===== config.mk =====
export PLATFORM = asap7
export DESIGN_NAME = loop_gain_scheduler
export DESIGN_NICKNAME = d
export VERILOG_FILES = /design/src/rtl/loop_ctrl_pkg.sv /design/src/rtl/quiet_counter.sv /design/src/rtl/loop_gain_scheduler.sv
export SDC_FILE = /design/constraint.sdc
export NUM_CORES = 1
export LEC_CHECK = 0
export BUFFER_PORTS_ARGS = -buffer_cell BUFx2_ASAP7_75t_R
export CAP_MARGIN = 10
export CELL_PAD_IN_SITES_DETAIL_PLACEMENT = 0
export CELL_PAD_IN_SITES_GLOBAL_PLACEMENT = 2
export CORE_UTILIZATION = 34
export CORNER = BC
export CTS_BUF_LIST = BUFx8_ASAP7_75t_R BUFx16f_ASAP7_75t_R
export CTS_CLUSTER_SIZE = 24
export DETAILED_ROUTE_END_ITERATION = 6
export PLACE_DENSITY_LB_ADDON = 0.1
export SYNTH_ARGS = -nofsm -noshare
export SYNTH_HDL_FRONTEND = slang
export SYNTH_HIERARCHICAL = 1
export SYNTH_MINIMUM_KEEP_SIZE = 0
export SYNTH_SLANG_ARGS = --single-unit

===== constraint.sdc =====
# times in ps, capacitances in fF
create_clock -name gen_clk_i -period 770 [get_ports gen_clk_i]
set_input_delay 77 -clock gen_clk_i [delete_from_list [all_inputs] [get_ports gen_clk_i]]
set_output_delay 77 -clock gen_clk_i [all_outputs]
set_load 10 [all_outputs]

===== src/rtl/loop_ctrl_pkg.sv =====
// Shared types and helpers for the loop gain scheduler: FSM state encoding
// and the gear-to-gain shift with a floor of one.
package loop_ctrl_pkg;

    typedef enum logic [1:0] {
        ST_IDLE    = 2'd0,
        ST_ACQUIRE = 2'd1,
        ST_TRACK   = 2'd2,
        ST_LOCKED  = 2'd3
    } state_e;

    // A gain never collapses to zero, however far the base is shifted down.
    function automatic int unsigned gain_for_shift(input int unsigned base,
                                                   input int unsigned shift);
        int unsigned g;
        g = (shift >= 32) ? 0 : (base >> shift);
        return (g == 0) ? 1 : g;
    endfunction

endpackage


===== src/rtl/quiet_counter.sv =====
// Saturating |error|, quiet/unlock threshold compares and the consecutive
// quiet-sample counter used by the gain scheduler FSM.
module quiet_counter #(
    parameter int unsigned ERROR_WIDTH   = 8,
    parameter int unsigned QUIET_THRESH  = 4,
    parameter int unsigned QUIET_CYCLES  = 16,
    parameter int unsigned UNLOCK_THRESH = 32
) (
    input  logic                          clk_i,
    input  logic                          rst_i,
    input  logic signed [ERROR_WIDTH-1:0] error_i,
    input  logic                          clear_i,
    output logic                          hit_o,
    output logic                          unlock_o
);

    localparam int unsigned CNT_WIDTH = $clog2(QUIET_CYCLES + 1);
    localparam logic [ERROR_WIDTH-1:0] MOST_NEG = {1'b1, {(ERROR_WIDTH-1){1'b0}}};
    localparam logic [ERROR_WIDTH-1:0] MAX_POS  = {1'b0, {(ERROR_WIDTH-1){1'b1}}};

    logic [ERROR_WIDTH-1:0] mag;
    logic                   quiet;
    logic [CNT_WIDTH-1:0]   cnt_q, cnt_d;

    // The most-negative code has no positive twin; clamp it instead of wrapping.
    always_comb begin
        mag = error_i;
        if (error_i[ERROR_WIDTH-1]) begin
            mag = (error_i == MOST_NEG) ? MAX_POS : (~error_i + 1'b1);
        end
    end

    assign quiet    = (32'(mag) <= QUIET_THRESH);
    assign unlock_o = (32'(mag) > UNLOCK_THRESH);
    assign hit_o    = quiet && (cnt_q >= CNT_WIDTH'(QUIET_CYCLES - 1));

    always_comb begin
        cnt_d = cnt_q;
        if (clear_i || !quiet) begin
            cnt_d = '0;
        end else if (cnt_q < CNT_WIDTH'(QUIET_CYCLES)) begin
            cnt_d = cnt_q + 1'b1;
        end
    end

    always_ff @(posedge clk_i or posedge rst_i) begin
        if (rst_i) begin
            cnt_q <= '0;
        end else begin
            cnt_q <= cnt_d;
        end
    end

endmodule


===== src/rtl/loop_gain_scheduler.sv =====
// PLL loop gain scheduler: steps down kp/ki through gears as the phase error
// stays quiet, declares lock, and falls back to acquisition on large errors.
module loop_gain_scheduler
    import loop_ctrl_pkg::*;
#(
    parameter int unsigned ERROR_WIDTH   = 8,
    parameter int unsigned KP_WIDTH      = 5,
    parameter int unsigned KI_WIDTH      = 11,
    parameter int unsigned KP_BASE       = 16,
    parameter int unsigned KI_BASE       = 512,
    parameter int unsigned NUM_GEARS     = 4,
    parameter int unsigned QUIET_THRESH  = 4,
    parameter int unsigned QUIET_CYCLES  = 16,
    parameter int unsigned UNLOCK_THRESH = 32
) (
    input  logic                          gen_clk_i,
    input  logic                          reset_i,
    input  logic                          enable_i,
    input  logic signed [ERROR_WIDTH-1:0] error_i,
    output logic [KP_WIDTH-1:0]           kp_o,
    output logic [KI_WIDTH-1:0]           ki_o,
    output logic [$clog2(NUM_GEARS)-1:0]  gear_o,
    output logic                          locked_o,
    output logic [1:0]                    state_o
);

    localparam int unsigned GEAR_WIDTH = $clog2(NUM_GEARS);
    localparam logic [GEAR_WIDTH-1:0] TOP_GEAR = GEAR_WIDTH'(NUM_GEARS - 1);

    state_e                state_q, state_d;
    logic [GEAR_WIDTH-1:0] gear_q, gear_d;
    logic [KP_WIDTH-1:0]   kp_q, kp_d;
    logic [KI_WIDTH-1:0]   ki_q, ki_d;
    logic                  locked_q, locked_d;
    logic                  hit, unlock, clear;

    quiet_counter #(
        .ERROR_WIDTH  (ERROR_WIDTH),
        .QUIET_THRESH (QUIET_THRESH),
        .QUIET_CYCLES (QUIET_CYCLES),
        .UNLOCK_THRESH(UNLOCK_THRESH)
    ) u_quiet (
        .clk_i   (gen_clk_i),
        .rst_i   (reset_i),
        .error_i (error_i),
        .clear_i (clear),
        .hit_o   (hit),
        .unlock_o(unlock)
    );

    always_comb begin
        state_d = state_q;
        gear_d  = gear_q;
        if (!enable_i) begin
            state_d = ST_IDLE;
            gear_d  = '0;
        end else begin
            unique case (state_q)
                ST_IDLE: begin
                    state_d = ST_ACQUIRE;
                    gear_d  = '0;
                end
                ST_ACQUIRE: begin
                    if (unlock && (gear_q != '0)) begin
                        gear_d = '0;
                    end else if (hit) begin
                        gear_d = gear_q + 1'b1;
                        if (gear_d == TOP_GEAR) state_d = ST_TRACK;
                    end
                end
                ST_TRACK: begin
                    if (unlock) begin
                        state_d = ST_ACQUIRE;
                        gear_d  = '0;
                    end else if (hit) begin
                        state_d = ST_LOCKED;
                    end
                end
                ST_LOCKED: begin
                    if (unlock) begin
                        state_d = ST_ACQUIRE;
                        gear_d  = '0;
                    end
                end
                default: begin
                    state_d = ST_IDLE;
                    gear_d  = '0;
                end
            endcase
        end
    end

    // Gains and lock flag follow the next-state values so they move on the same edge as gear_o.
    always_comb begin
        clear    = (state_d != state_q) || (gear_d != gear_q) || (state_q == ST_IDLE);
        kp_d     = KP_WIDTH'(gain_for_shift(KP_BASE, 32'(gear_d)));
        ki_d     = KI_WIDTH'(gain_for_shift(KI_BASE, 32'({gear_d, 1'b0})));
        locked_d = (state_d == ST_LOCKED);
    end

    always_ff @(posedge gen_clk_i or posedge reset_i) begin
        if (reset_i) begin
            state_q  <= ST_IDLE;
            gear_q   <= '0;
            kp_q     <= KP_WIDTH'(KP_BASE);
            ki_q     <= KI_WIDTH'(KI_BASE);
            locked_q <= 1'b0;
        end else begin
            state_q  <= state_d;
            gear_q   <= gear_d;
            kp_q     <= kp_d;
            ki_q     <= ki_d;
            locked_q <= locked_d;
        end
    end

    assign kp_o     = kp_q;
    assign ki_o     = ki_q;
    assign gear_o   = gear_q;
    assign locked_o = locked_q;
    assign state_o  = state_q;

endmodule


=== Yosys cells after proc, flatten, opt, wreduce, memory -nomap -nowiden ===
Cells that the tools add are included.

* Output and inout port bits: 21
* Word-level logic and storage cells: 55
* Input port bits: 11
* Flip-flop bits (word level): 26

* $add $sub $neg: 3
* Bitwise gates (word level): 1
* Shift operators: 2
* Reductions and logical operators: 12
* Order comparisons: 4
* Multiplexer cells: 19
* Equal/unequal tests: 8

{| class="wikitable"
|+ Operators with widths
! kind !! count
|-
| $logic_not 32->1 || 2
|-
| $shr 10x3->32 const A || 1
|-
| $shr 5x2->32 const A || 1
|-
| $mux 2 || 11
|-
| $mux 8 || 2
|-
| $mux 5 || 3
|-
| $mux 11 || 1
|-
| $add 8x1->8 const B || 1
|-
| $eq 2x2->1 const B || 4
|-
| $eq 8x8->1 const B || 1
|-
| $gt 8x6->1 const B || 1
|-
| $le 8x3->1 const B || 1
|-
| $not 8->8 || 1
|-
| $pmux 2 s4 || 1
|-
| $pmux 2 s3 || 1
|-
| $add 5x1->5 const B || 1
|-
| $ge 5x4->1 const B || 1
|-
| $lt 5x5->1 const B || 1
|-
| $ne 2x2->1 || 2
|-
| $reduce_bool 2->1 || 2
|-
| $logic_or 1x1->1 || 3
|-
| $add 2x1->2 const B || 1
|-
| $eq 2x1->1 const B || 1
|-
| $logic_and 1x1->1 || 2
|-
| other kinds (3) || 3
|}

=== Longest topological paths before layout ===
Gate-level depths: netlist of run 1.

* Depth after elaboration: 15
* Depth in mapped cells: 11
* Mapped depth without buffers: 11

=== Hierarchy ===
Netlist of run 1, hierarchy kept.

{| class="wikitable"
|+ Modules (own cells, without submodules)
! module !! instances !! sequential area each (µm²) !! cells each !! area each (µm²)
|-
| loop_gain_scheduler || 1 || 3.412 || 71 || 8.486
|-
| quiet_counter || 1 || 1.895 || 38 || 5.016
|}

=== Worst setup path before layout of run 1 ===
No wires, ideal clock.

* Path type: input port to flip-flop
* From: input port error_i[4]
* To: register u_quiet.cnt_q[2]
* Setup slack: 454.7 ps
* Setup time: 14.8 ps
* Stages on the path: 11
* Arrival: 300.4 ps
* Buffers on the path: 0
* Required time: 755.2 ps
* Path through: OR5x1 -> AO22x1 -> OA211x2 -> NAND2x2 -> OR4x1 -> AO31x2 -> XNOR2x1 -> OR4x1 -> INVx1 -> OA211x2 -> AND3x1

* Cells in the longest elaborated chain, start to end: 15
* Elaborated cells on any way between the ends: 29
* Those cells by class: 1 x add/sub; 2 x order compare; 3 x eq/ne; 15 x mux; 1 x bitwise; 7 x reduce/logical

{| class="wikitable"
|+ RTL lines
! element !! RTL line !! text
|-
| start: declaration || loop_gain_scheduler.sv:19 || <nowiki>input logic signed [ERROR_WIDTH-1:0] error_i,</nowiki>
|-
| $not 8->8 || quiet_counter.sv:29 || <nowiki>mag = (error_i == MOST_NEG) ? MAX_POS : (~error_i + 1'b1);</nowiki>
|-
| $add 8x1->8 || quiet_counter.sv:29 ||
|-
| $mux 8 || quiet_counter.sv:29 ||
|-
| $mux 8 * || quiet_counter.sv:28 || <nowiki>if (error_i[ERROR_WIDTH-1]) begin</nowiki>
|-
| $le 8x3->1 * || quiet_counter.sv:33 || <nowiki>assign quiet = (32'(mag) <= QUIET_THRESH);</nowiki>
|-
| $logic_and 1x1->1 * || quiet_counter.sv:35 || <nowiki>assign hit_o = quiet && (cnt_q >= CNT_WIDTH'(QUIET_CYCLES - 1));</nowiki>
|-
| net hit || loop_gain_scheduler.sv:35 || <nowiki>logic hit, unlock, clear;</nowiki>
|-
| $mux 2, on equally long branches || loop_gain_scheduler.sv:75, loop_gain_scheduler.sv:66 ||
|-
| $mux 2, on equally long branches || loop_gain_scheduler.sv:72, loop_gain_scheduler.sv:64 ||
|-
| $pmux 2 s4 or $pmux 2 s3 (tied branches) || loop_gain_scheduler.sv:58 || <nowiki>unique case (state_q)</nowiki>
|-
| $mux 2 || loop_gain_scheduler.sv:54 || <nowiki>if (!enable_i) begin</nowiki>
|-
| $ne 2x2->1 || loop_gain_scheduler.sv:95 || <nowiki>clear = (state_d != state_q) || (gear_d != gear_q) || (state_q == ST_IDLE);</nowiki>
|-
| $logic_or 1x1->1 * (2 in series) || loop_gain_scheduler.sv:95 ||
|-
| net clear || loop_gain_scheduler.sv:35 ||
|-
| $logic_or 1x1->1 * || quiet_counter.sv:39 || <nowiki>if (clear_i || !quiet) begin</nowiki>
|-
| $mux 5 or $reduce_bool 2->1 (tied branches) || n/a ||
|-
| end signal: assignment || quiet_counter.sv:50 || <nowiki>cnt_q <= cnt_d;</nowiki>
|-
| end: declaration || quiet_counter.sv:23 || <nowiki>logic [CNT_WIDTH-1:0] cnt_q, cnt_d;</nowiki>
|}

Mark *: on every way through the listed nets, which the timed path passes. The rest lies on a longest branch.
A chain may end at the register's enable or synchronous reset.

=== Final worst setup path of run 1 ===
* From: input port error_i[2]
* To: register u_quiet.cnt_q[2]

The elaborated chain is that of the path after synthesis.

==> out/qor.txt, run 1 <==
STATUS
----------------------------------------------------------------------------------------
Status .................................................................... complete, no violations

LAYOUT
----------------------------------------------------------------------------------------
Count of fill cells added during filler insertion .........................          221
Layout cell share with drive strength beyond 1 ............................       37.32%
Total inserted antenna cells ..............................................            0
Count of nets after finishing .............................................          154
Most frequent cells in the layout ......................................... BUFx2 (23), INVx1 (20), DFFASRHQNx1 (14), TIEHIx1 (14)
Post-route core utilization ...............................................       43.78%
Area overhead of the layout relative to synthesis .........................       26.13%
Leading cell type in the layout, fill and taps excluded ...................        BUFx2

STA
----------------------------------------------------------------------------------------
Post-layout min period ....................................................     308.2 ps
Worst Tran Pin Value ......................................................     55.09 ps
Worst slew slack as a fraction of its limit ...............................       82.78%
Max Slew Vio Count ........................................................            0
Number of hold violations in the final report .............................            0
Final sum of negative setup slack .........................................         0 ps
Setup-failing EPs final ...................................................            0
Highest attainable clock frequency ........................................     3245 MHz
Setup repair after global routing missed its margin .......................        false
Final worst setup slack ...................................................     461.8 ps
Final critical-path share of the clock period .............................       40.02%
Final Skew ................................................................     1.141 ps

WORST SETUP PATH
----------------------------------------------------------------------------------------
Critical path cell sequence ............................................... BUFx2 > OR5x1 > AO22x1 > OA211x2 > NAND2x2 > OR4x1 > AO31x2 > XNOR2x1 > OR4x1 > INVx1 > OA211x2 > AND3x1
Critical path buffer and inverter count ...................................            2
Worst r2r path cells ......................................................           11
Startpoint Class ..........................................................    input pin
Slowest cell on the critical path .........................................      OA211x2
Critical path arrival .....................................................       327 ps
Launch point of the worst reg-to-reg path ................................. u_quiet/cnt_q[0]
Worst path top cell family by delay ....................................... simple AND/OR/NAND/NOR gates
Worst-case register-to-register setup slack ...............................       479 ps
Max incr delay on CP ......................................................        36 ps
Capture point of the worst reg-to-reg path ................................ u_quiet/cnt_q[2]
Path type of the worst setup path ......................................... input pin to flop
Crit. Startpoint ..........................................................   error_i[2]
Maximum fanout along the worst path .......................................            6
Worst Path Required .......................................................       789 ps
Crit end category .........................................................         flop

MIN PATH
----------------------------------------------------------------------------------------
Class of the worst hold path .............................................. input pin to asynchronous set/reset pin

ROUTING
----------------------------------------------------------------------------------------
Via total after detailed routing ..........................................          903
Routed length on M2 .......................................................        89 um
Total DRC errors in the routed layout .....................................            0
Number of search-and-repair iterations in the first detailed-routing pass .            2
Top layer used by detailed routing ........................................           M5
Drt first-iter violations .................................................           32
DR WL M4 ..................................................................        26 um
Wire length reported by the detailed router ...............................       222 um
Via density per instance ..................................................        4.803
Wire length per cell after detailed routing ...............................     1.181 um
Remaining number of nets flagged by the antenna check after routing .......            0
M3 wire length ............................................................        98 um

LOGIC SYNTHESIS
----------------------------------------------------------------------------------------
Post-Synthesis Mean Instance Area .........................................  0.1239 um^2
Sequential-to-total area share from yosys stat ............................       39.31%
Syn. warnings .............................................................           33
Library cells used by synthesis ...........................................           28
Number of instances in the synthesized netlist ............................          109
Total of flip-flops plus latches after synthesis ..........................           14
Netlist area before placement .............................................   13.50 um^2

CLOCK TREE
----------------------------------------------------------------------------------------
Library cell used as clock root buffer ....................................        BUFx8
CTS Hold Bufs .............................................................            0
Deepest level of the CTS H-tree ...........................................            1
# clock sinks .............................................................           14
Clock slew at the register clock pins of the worst setup and hold paths ...        10 ps
Post CTS Setup Buffer Count ...............................................            0
Clock Tree Buf Depth ......................................................            2
Number of gates given a new drive strength after cts ......................            0
CTS tree ..................................................................         done
Clk Latency, worst-skew pair ..............................................        33 ps
Number of clock buffers inserted by TritonCTS .............................            3

PLACEMENT
----------------------------------------------------------------------------------------
Final GP Congestion .......................................................       0.4996
Place WS ..................................................................     428.1 ps
Detailed placement HPWL ...................................................     191.5 um
Port Buffer Count .........................................................           23

FLOW RUN
----------------------------------------------------------------------------------------
Maximum capacitance violations ............................................            0

DIE
----------------------------------------------------------------------------------------
Initial Utilization .......................................................       34.71%
Die Area ..................................................................   68.91 um^2
Area of the core ..........................................................   38.90 um^2
Number of ports placed on the die boundary ................................           32
Die X .....................................................................     8.301 um
Die H .....................................................................     8.301 um
Num rows ..................................................................           23

GRT
----------------------------------------------------------------------------------------
Via count of the first global-routing pass ................................          856
Remaining global-route overflow ...........................................            0
Wire length of the first global-routing pass ..............................       371 um
Largest net degree at the start of global routing .........................           10
Tot GR Track Use ..........................................................       4.210%

POWER AND IR DROP
----------------------------------------------------------------------------------------
PD cells .................................................................. 3419 nW/um^2
Leakage power .............................................................     8.423 nW
Worst IR Drop VDD .........................................................    0.9200 mV

[cells by family (layout without fill, tap and decap cells)]
logic type | after synthesis | count (layout) | share of synthesized area [%]
AND/OR/NAND/NOR | 36 | 36 | 24.84
other | 3 | 22 | 0.9719
XOR/XNOR | 4 | 4 | 4.860
flip-flops | 14 | 14 | 39.31
buffers and inverters | 35 | 49 | 14.90
AO/OA/AOI/OAI | 17 | 17 | 15.12
[cell type report]
class                   count  area, um^2  share of cell area [%]
well taps                  46       1.341                   7.877
tie cells                  22      0.9623                   5.651
flip-flops and latches     14       5.307                   31.16
clock buffers               4      0.6998                   4.110
repair buffers             23       1.677                   9.846
inverters                  22      0.9914                   5.822
multi-input cells          57       6.051                   35.53
[stage by stage]
stage / instance area [um^2] / cells / hold WS (ps) / power (mW)
6_report: 17.03 / 188 / 48.97 / 0.05823
4_1_cts: 17.03 / 188 / 49.93 / 0.05858
2_1_floorplan: 14.33 / 128 / 52.73 / 0.02444
3_5_place_dp: 16.33 / 184 / 55.43 / 0.02586
3_3_place_gp: 16.33 / 184 / 56.12 / 0.02582
5_1_grt: 17.03 / 188 / 50.45 / 0.05976
[how the worst max path moves through the flow]
stage          depth (start not counted)               end  slack (ps)
2_1_floorplan                         11  u_quiet/cnt_q[2]         455
6_report                              12  u_quiet/cnt_q[2]         462
3_3_place_gp                          12  u_quiet/cnt_q[2]         429
3_5_place_dp                          12  u_quiet/cnt_q[2]         428
4_1_cts                               12  u_quiet/cnt_q[2]         462
5_1_grt                               12  u_quiet/cnt_q[2]         454
[worst reg2reg max path: cells and delay by family, from the launching register on]
kind            cells  stage delay [ps]
compound gates      3               74
buf+inv             1                6
xor+xnor            1               16
simple gates        6              130
flops               1               51
[registers in the layout, summed over array words and instances (netlist names)]
signal	flops
ki_o	2
gear_o	2
u_quiet/cnt_q	5
locked_o	1
kp_o	2
state_o	2
[metal layers]
metal,GRT usage [%],vias to the layer above
M1,-,377
M2,9.313,482
M3,7.642,38
M4,1.890,6
M5,1.986,0
M6,0,0
M7,0,-
[report_power, final]
part           internal (mW)  total [mW]  switching, mW
Combinational        0.00227     0.00928        0.00700
Sequential            0.0160      0.0163       0.000226
Clock                 0.0234      0.0327        0.00929
Total                 0.0417      0.0582         0.0165
[synthesized netlist by cell type]
cell type,count,area [um^2]
OA21x2,5,0.5103
XNOR2x2,2,0.3208
TIEHIx1,2,0.08748
AND2x2,8,0.6998
OR5x1,1,0.1166
TIELOx1,1,0.04374
AO32x1,1,0.1166
INVx2,2,0.1166
NOR2x1,8,0.6998
NAND2x2,1,0.1458
AO22x1,1,0.1312
AOI21x1,2,0.2333
AOI211x1,1,0.1750
XNOR2x1,1,0.1750
AND4x2,1,0.1166
OA211x2,2,0.2333
BUFx6f,1,0.1458
INVx1,20,0.8748
XOR2x2,1,0.1604
AO221x1,1,0.1458
BUFx2,12,0.8748
AO21x1,3,0.2624
AND3x1,4,0.3499
AO31x2,1,0.2333
OR2x2,3,0.2624
OR4x1,6,0.6124
NAND2x1,4,0.3499
DFFASRHQNx1,14,5.307
No activity file was read; power rests on OpenSTA's default activity.
==> run 2, diff against run 1 <==
--- a/config.mk
+++ b/config.mk
@@ -9,7 +9,7 @@
 export CAP_MARGIN = 10
 export CELL_PAD_IN_SITES_DETAIL_PLACEMENT = 0
 export CELL_PAD_IN_SITES_GLOBAL_PLACEMENT = 2
-export CORE_UTILIZATION = 34
+export CORE_UTILIZATION = 28
 export CORNER = BC
 export CTS_BUF_LIST = BUFx8_ASAP7_75t_R BUFx16f_ASAP7_75t_R
 export CTS_CLUSTER_SIZE = 24
==> constraint.sdc (replaced) <==
# times in ps, capacitances in fF
create_clock -name gen_clk_i -period 260 [get_ports gen_clk_i]
set_input_delay 26 -clock gen_clk_i [delete_from_list [all_inputs] [get_ports gen_clk_i]]
set_output_delay 26 -clock gen_clk_i [all_outputs]
set_load 10 [all_outputs]
==> out/qor.txt, run 2 (synthesized netlist as in run 1, its figures left out) <==
STATUS
----------------------------------------------------------------------------------------
Status .................................................................... finished, violations left
Violated checks ........................................................... negative setup slack

PLACEMENT
----------------------------------------------------------------------------------------
Port Buffer Count .........................................................           23
Detailed placement HPWL ...................................................       215 um
Final GP Congestion .......................................................       0.4833
Placed cell count .........................................................          204
Place WS ..................................................................    -10.96 ps

DIE
----------------------------------------------------------------------------------------
Die X .....................................................................     8.943 um
Initial Utilization .......................................................       28.94%
Area of the core ..........................................................   46.66 um^2
Num rows ..................................................................           25
Die Area ..................................................................   79.98 um^2
Die H .....................................................................     8.943 um
Number of ports placed on the die boundary ................................           32

STA
----------------------------------------------------------------------------------------
Final Skew ................................................................     1.054 ps
Highest attainable clock frequency ........................................     3816 MHz
Number of hold violations in the final report .............................            0
Post-layout min period ....................................................     262.1 ps
Max Slew Vio Count ........................................................            0
Setup-failing EPs final ...................................................            1
Tightest hold margin ......................................................     10.01 ps
Final sum of negative setup slack .........................................    -2.055 ps
Setup repair after global routing missed its margin .......................         true
Worst Tran Pin Value ......................................................     57.37 ps
Final worst setup slack ...................................................    -2.055 ps
Worst slew slack as a fraction of its limit ...............................       82.07%
Final critical-path share of the clock period .............................       100.8%

ROUTING
----------------------------------------------------------------------------------------
Number of search-and-repair iterations in the first detailed-routing pass .            2
Wire length per cell after detailed routing ...............................     1.133 um
Total DRC errors in the routed layout .....................................            0
Via total after detailed routing ..........................................          982
Drt first-iter violations .................................................           19
Wire length reported by the detailed router ...............................       239 um
Via density per instance ..................................................        4.654
Remaining number of nets flagged by the antenna check after routing .......            0

CLOCK TREE
----------------------------------------------------------------------------------------
Deepest level of the CTS H-tree ...........................................            1
Number of gates given a new drive strength after cts ......................            0
# clock sinks .............................................................           14
Clock slew at the register clock pins of the worst setup and hold paths ...         9 ps
Number of clock buffers inserted by TritonCTS .............................            3
CTS tree ..................................................................         done
Library cell used as clock root buffer ....................................        BUFx8
Clock Tree Buf Depth ......................................................            2
Clk Latency, worst-skew pair ..............................................        33 ps

WORST SETUP PATH
----------------------------------------------------------------------------------------
Slowest cell on the critical path .........................................  DFFASRHQNx1
Crit end category .........................................................         flop
Maximum fanout along the worst path .......................................            5
Critical path cell sequence ............................................... OR4x1 > NAND2x1 > OA211x2 > NAND2x2 > OR4x1 > AO31x2 > XNOR2x1 > OR4x1 > INVx1 > OA211x2 > AND3x1
Startpoint Class ..........................................................         flop
Path type of the worst setup path ......................................... flop to flop
Worst path most repeated cell .............................................        OR4x1
Worst Path Required .......................................................       280 ps
Max incr delay on CP ......................................................        42 ps
Critical path arrival .....................................................       282 ps

GRT
----------------------------------------------------------------------------------------
Largest net degree at the start of global routing .........................           10
Wire length of the first global-routing pass ..............................       417 um
Via count of the first global-routing pass ................................         1036
Remaining global-route overflow ...........................................            0
Tot GR Track Use ..........................................................       4.048%

LAYOUT
----------------------------------------------------------------------------------------
Register containing the most flip-flops in the final layout ............... u_quiet/cnt_q
Area overhead of the layout relative to synthesis .........................       39.63%
Post-route core utilization ...............................................       40.41%
Final cell count without fillers ..........................................          211
Area taken by flip-flops and latches ......................................   5.307 um^2
Flip-flop count of the largest register after layout ......................            5
Count of nets after finishing .............................................          173
Area occupied by multi-input gates ........................................   6.051 um^2
Layout cell share with drive strength beyond 1 ............................       44.72%
Total inserted antenna cells ..............................................            0
Leading cell type in the layout, fill and taps excluded ...................        BUFx2
Count of fill cells added during filler insertion .........................          264
Most frequent cells in the layout ......................................... BUFx2 (24), INVx1 (20), BUFx3 (17)

MIN PATH
----------------------------------------------------------------------------------------
Class of the worst hold path .............................................. input pin to asynchronous set/reset pin

FLOW RUN
----------------------------------------------------------------------------------------
Maximum capacitance violations ............................................            0

POWER AND IR DROP
----------------------------------------------------------------------------------------
Leakage power .............................................................     10.51 nW
Worst IR Drop VDD .........................................................     2.365 mV
PD cells .................................................................. 9389 nW/um^2

-- run 2: path summary, 6_finish.rpt --
check / from / endpoint / slack (ps) / depth (start not counted)
max: u_quiet/cnt_q[0] / u_quiet/cnt_q[2] / -2 / 11
min: reset_i / u_quiet/cnt_q[2] / 10 / 3
max reg2reg: u_quiet/cnt_q[0] / u_quiet/cnt_q[2] / -2 / 11
min reg2reg: u_quiet/cnt_q[4] / u_quiet/cnt_q[4] / 56 / 2
max in group asynchronous: reset_i / ki_o[9] / 212 / 3
min in group gen_clk_i: enable_i / state_o[1] / 10 / 2
-- run 2: worst max-delay path: cells and delay by family, from the launching register on --
kind,cells,cell delay [ps]
simple gates,6,117
xor+xnor,1,14
compound gates,3,67
flops,1,42
buf+inv,1,6
-- run 2: timing repair --
item / in CTS / in global routing
endpoints found under the setup margin: 5 / 5
pin swaps: 10 / 7
setup buffers: 1 / 1
hold buffers: 1 / 0
endpoints found under the hold margin: 5 / 0
-- run 2: area by class of cell --
| cell class | count | share of cell area [%] |
|---|---|---|
| flip-flops and latches | 14 | 28.15 |
| clock buffers | 4 | 3.712 |
| inverters | 22 | 5.259 |
| tie cells | 22 | 5.104 |
| multi-input cells | 57 | 32.10 |
| well taps | 50 | 7.734 |
| repair buffers | 42 | 17.94 |
-- run 2: report_power, final --
group          total [mW]  leakage [nW]  internal (mW)  switching (mW)
logic              0.0326          8.46         0.0108          0.0219
clock network      0.0962         0.609         0.0693          0.0269
registers          0.0482          1.44         0.0475        0.000621
-- run 2: per-layer routing --
layer	vias up	GRT usage [%]	routed length, um
M7	-	0	0
M6	0	0	0
M5	0	2.143	11
M4	11	2.046	31
M3	46	7.792	105
M2	510	7.943	91
M1	415	-	-
-- run 2: per-stage QoR --
step	power, mW	cell area, um^2
4_1_cts	0.1782	18.76
2_1_floorplan	0.07235	14.33
5_1_grt	0.1820	18.85
6_report	0.1770	18.85
3_5_place_dp	0.08137	17.90
3_3_place_gp	0.08127	17.90
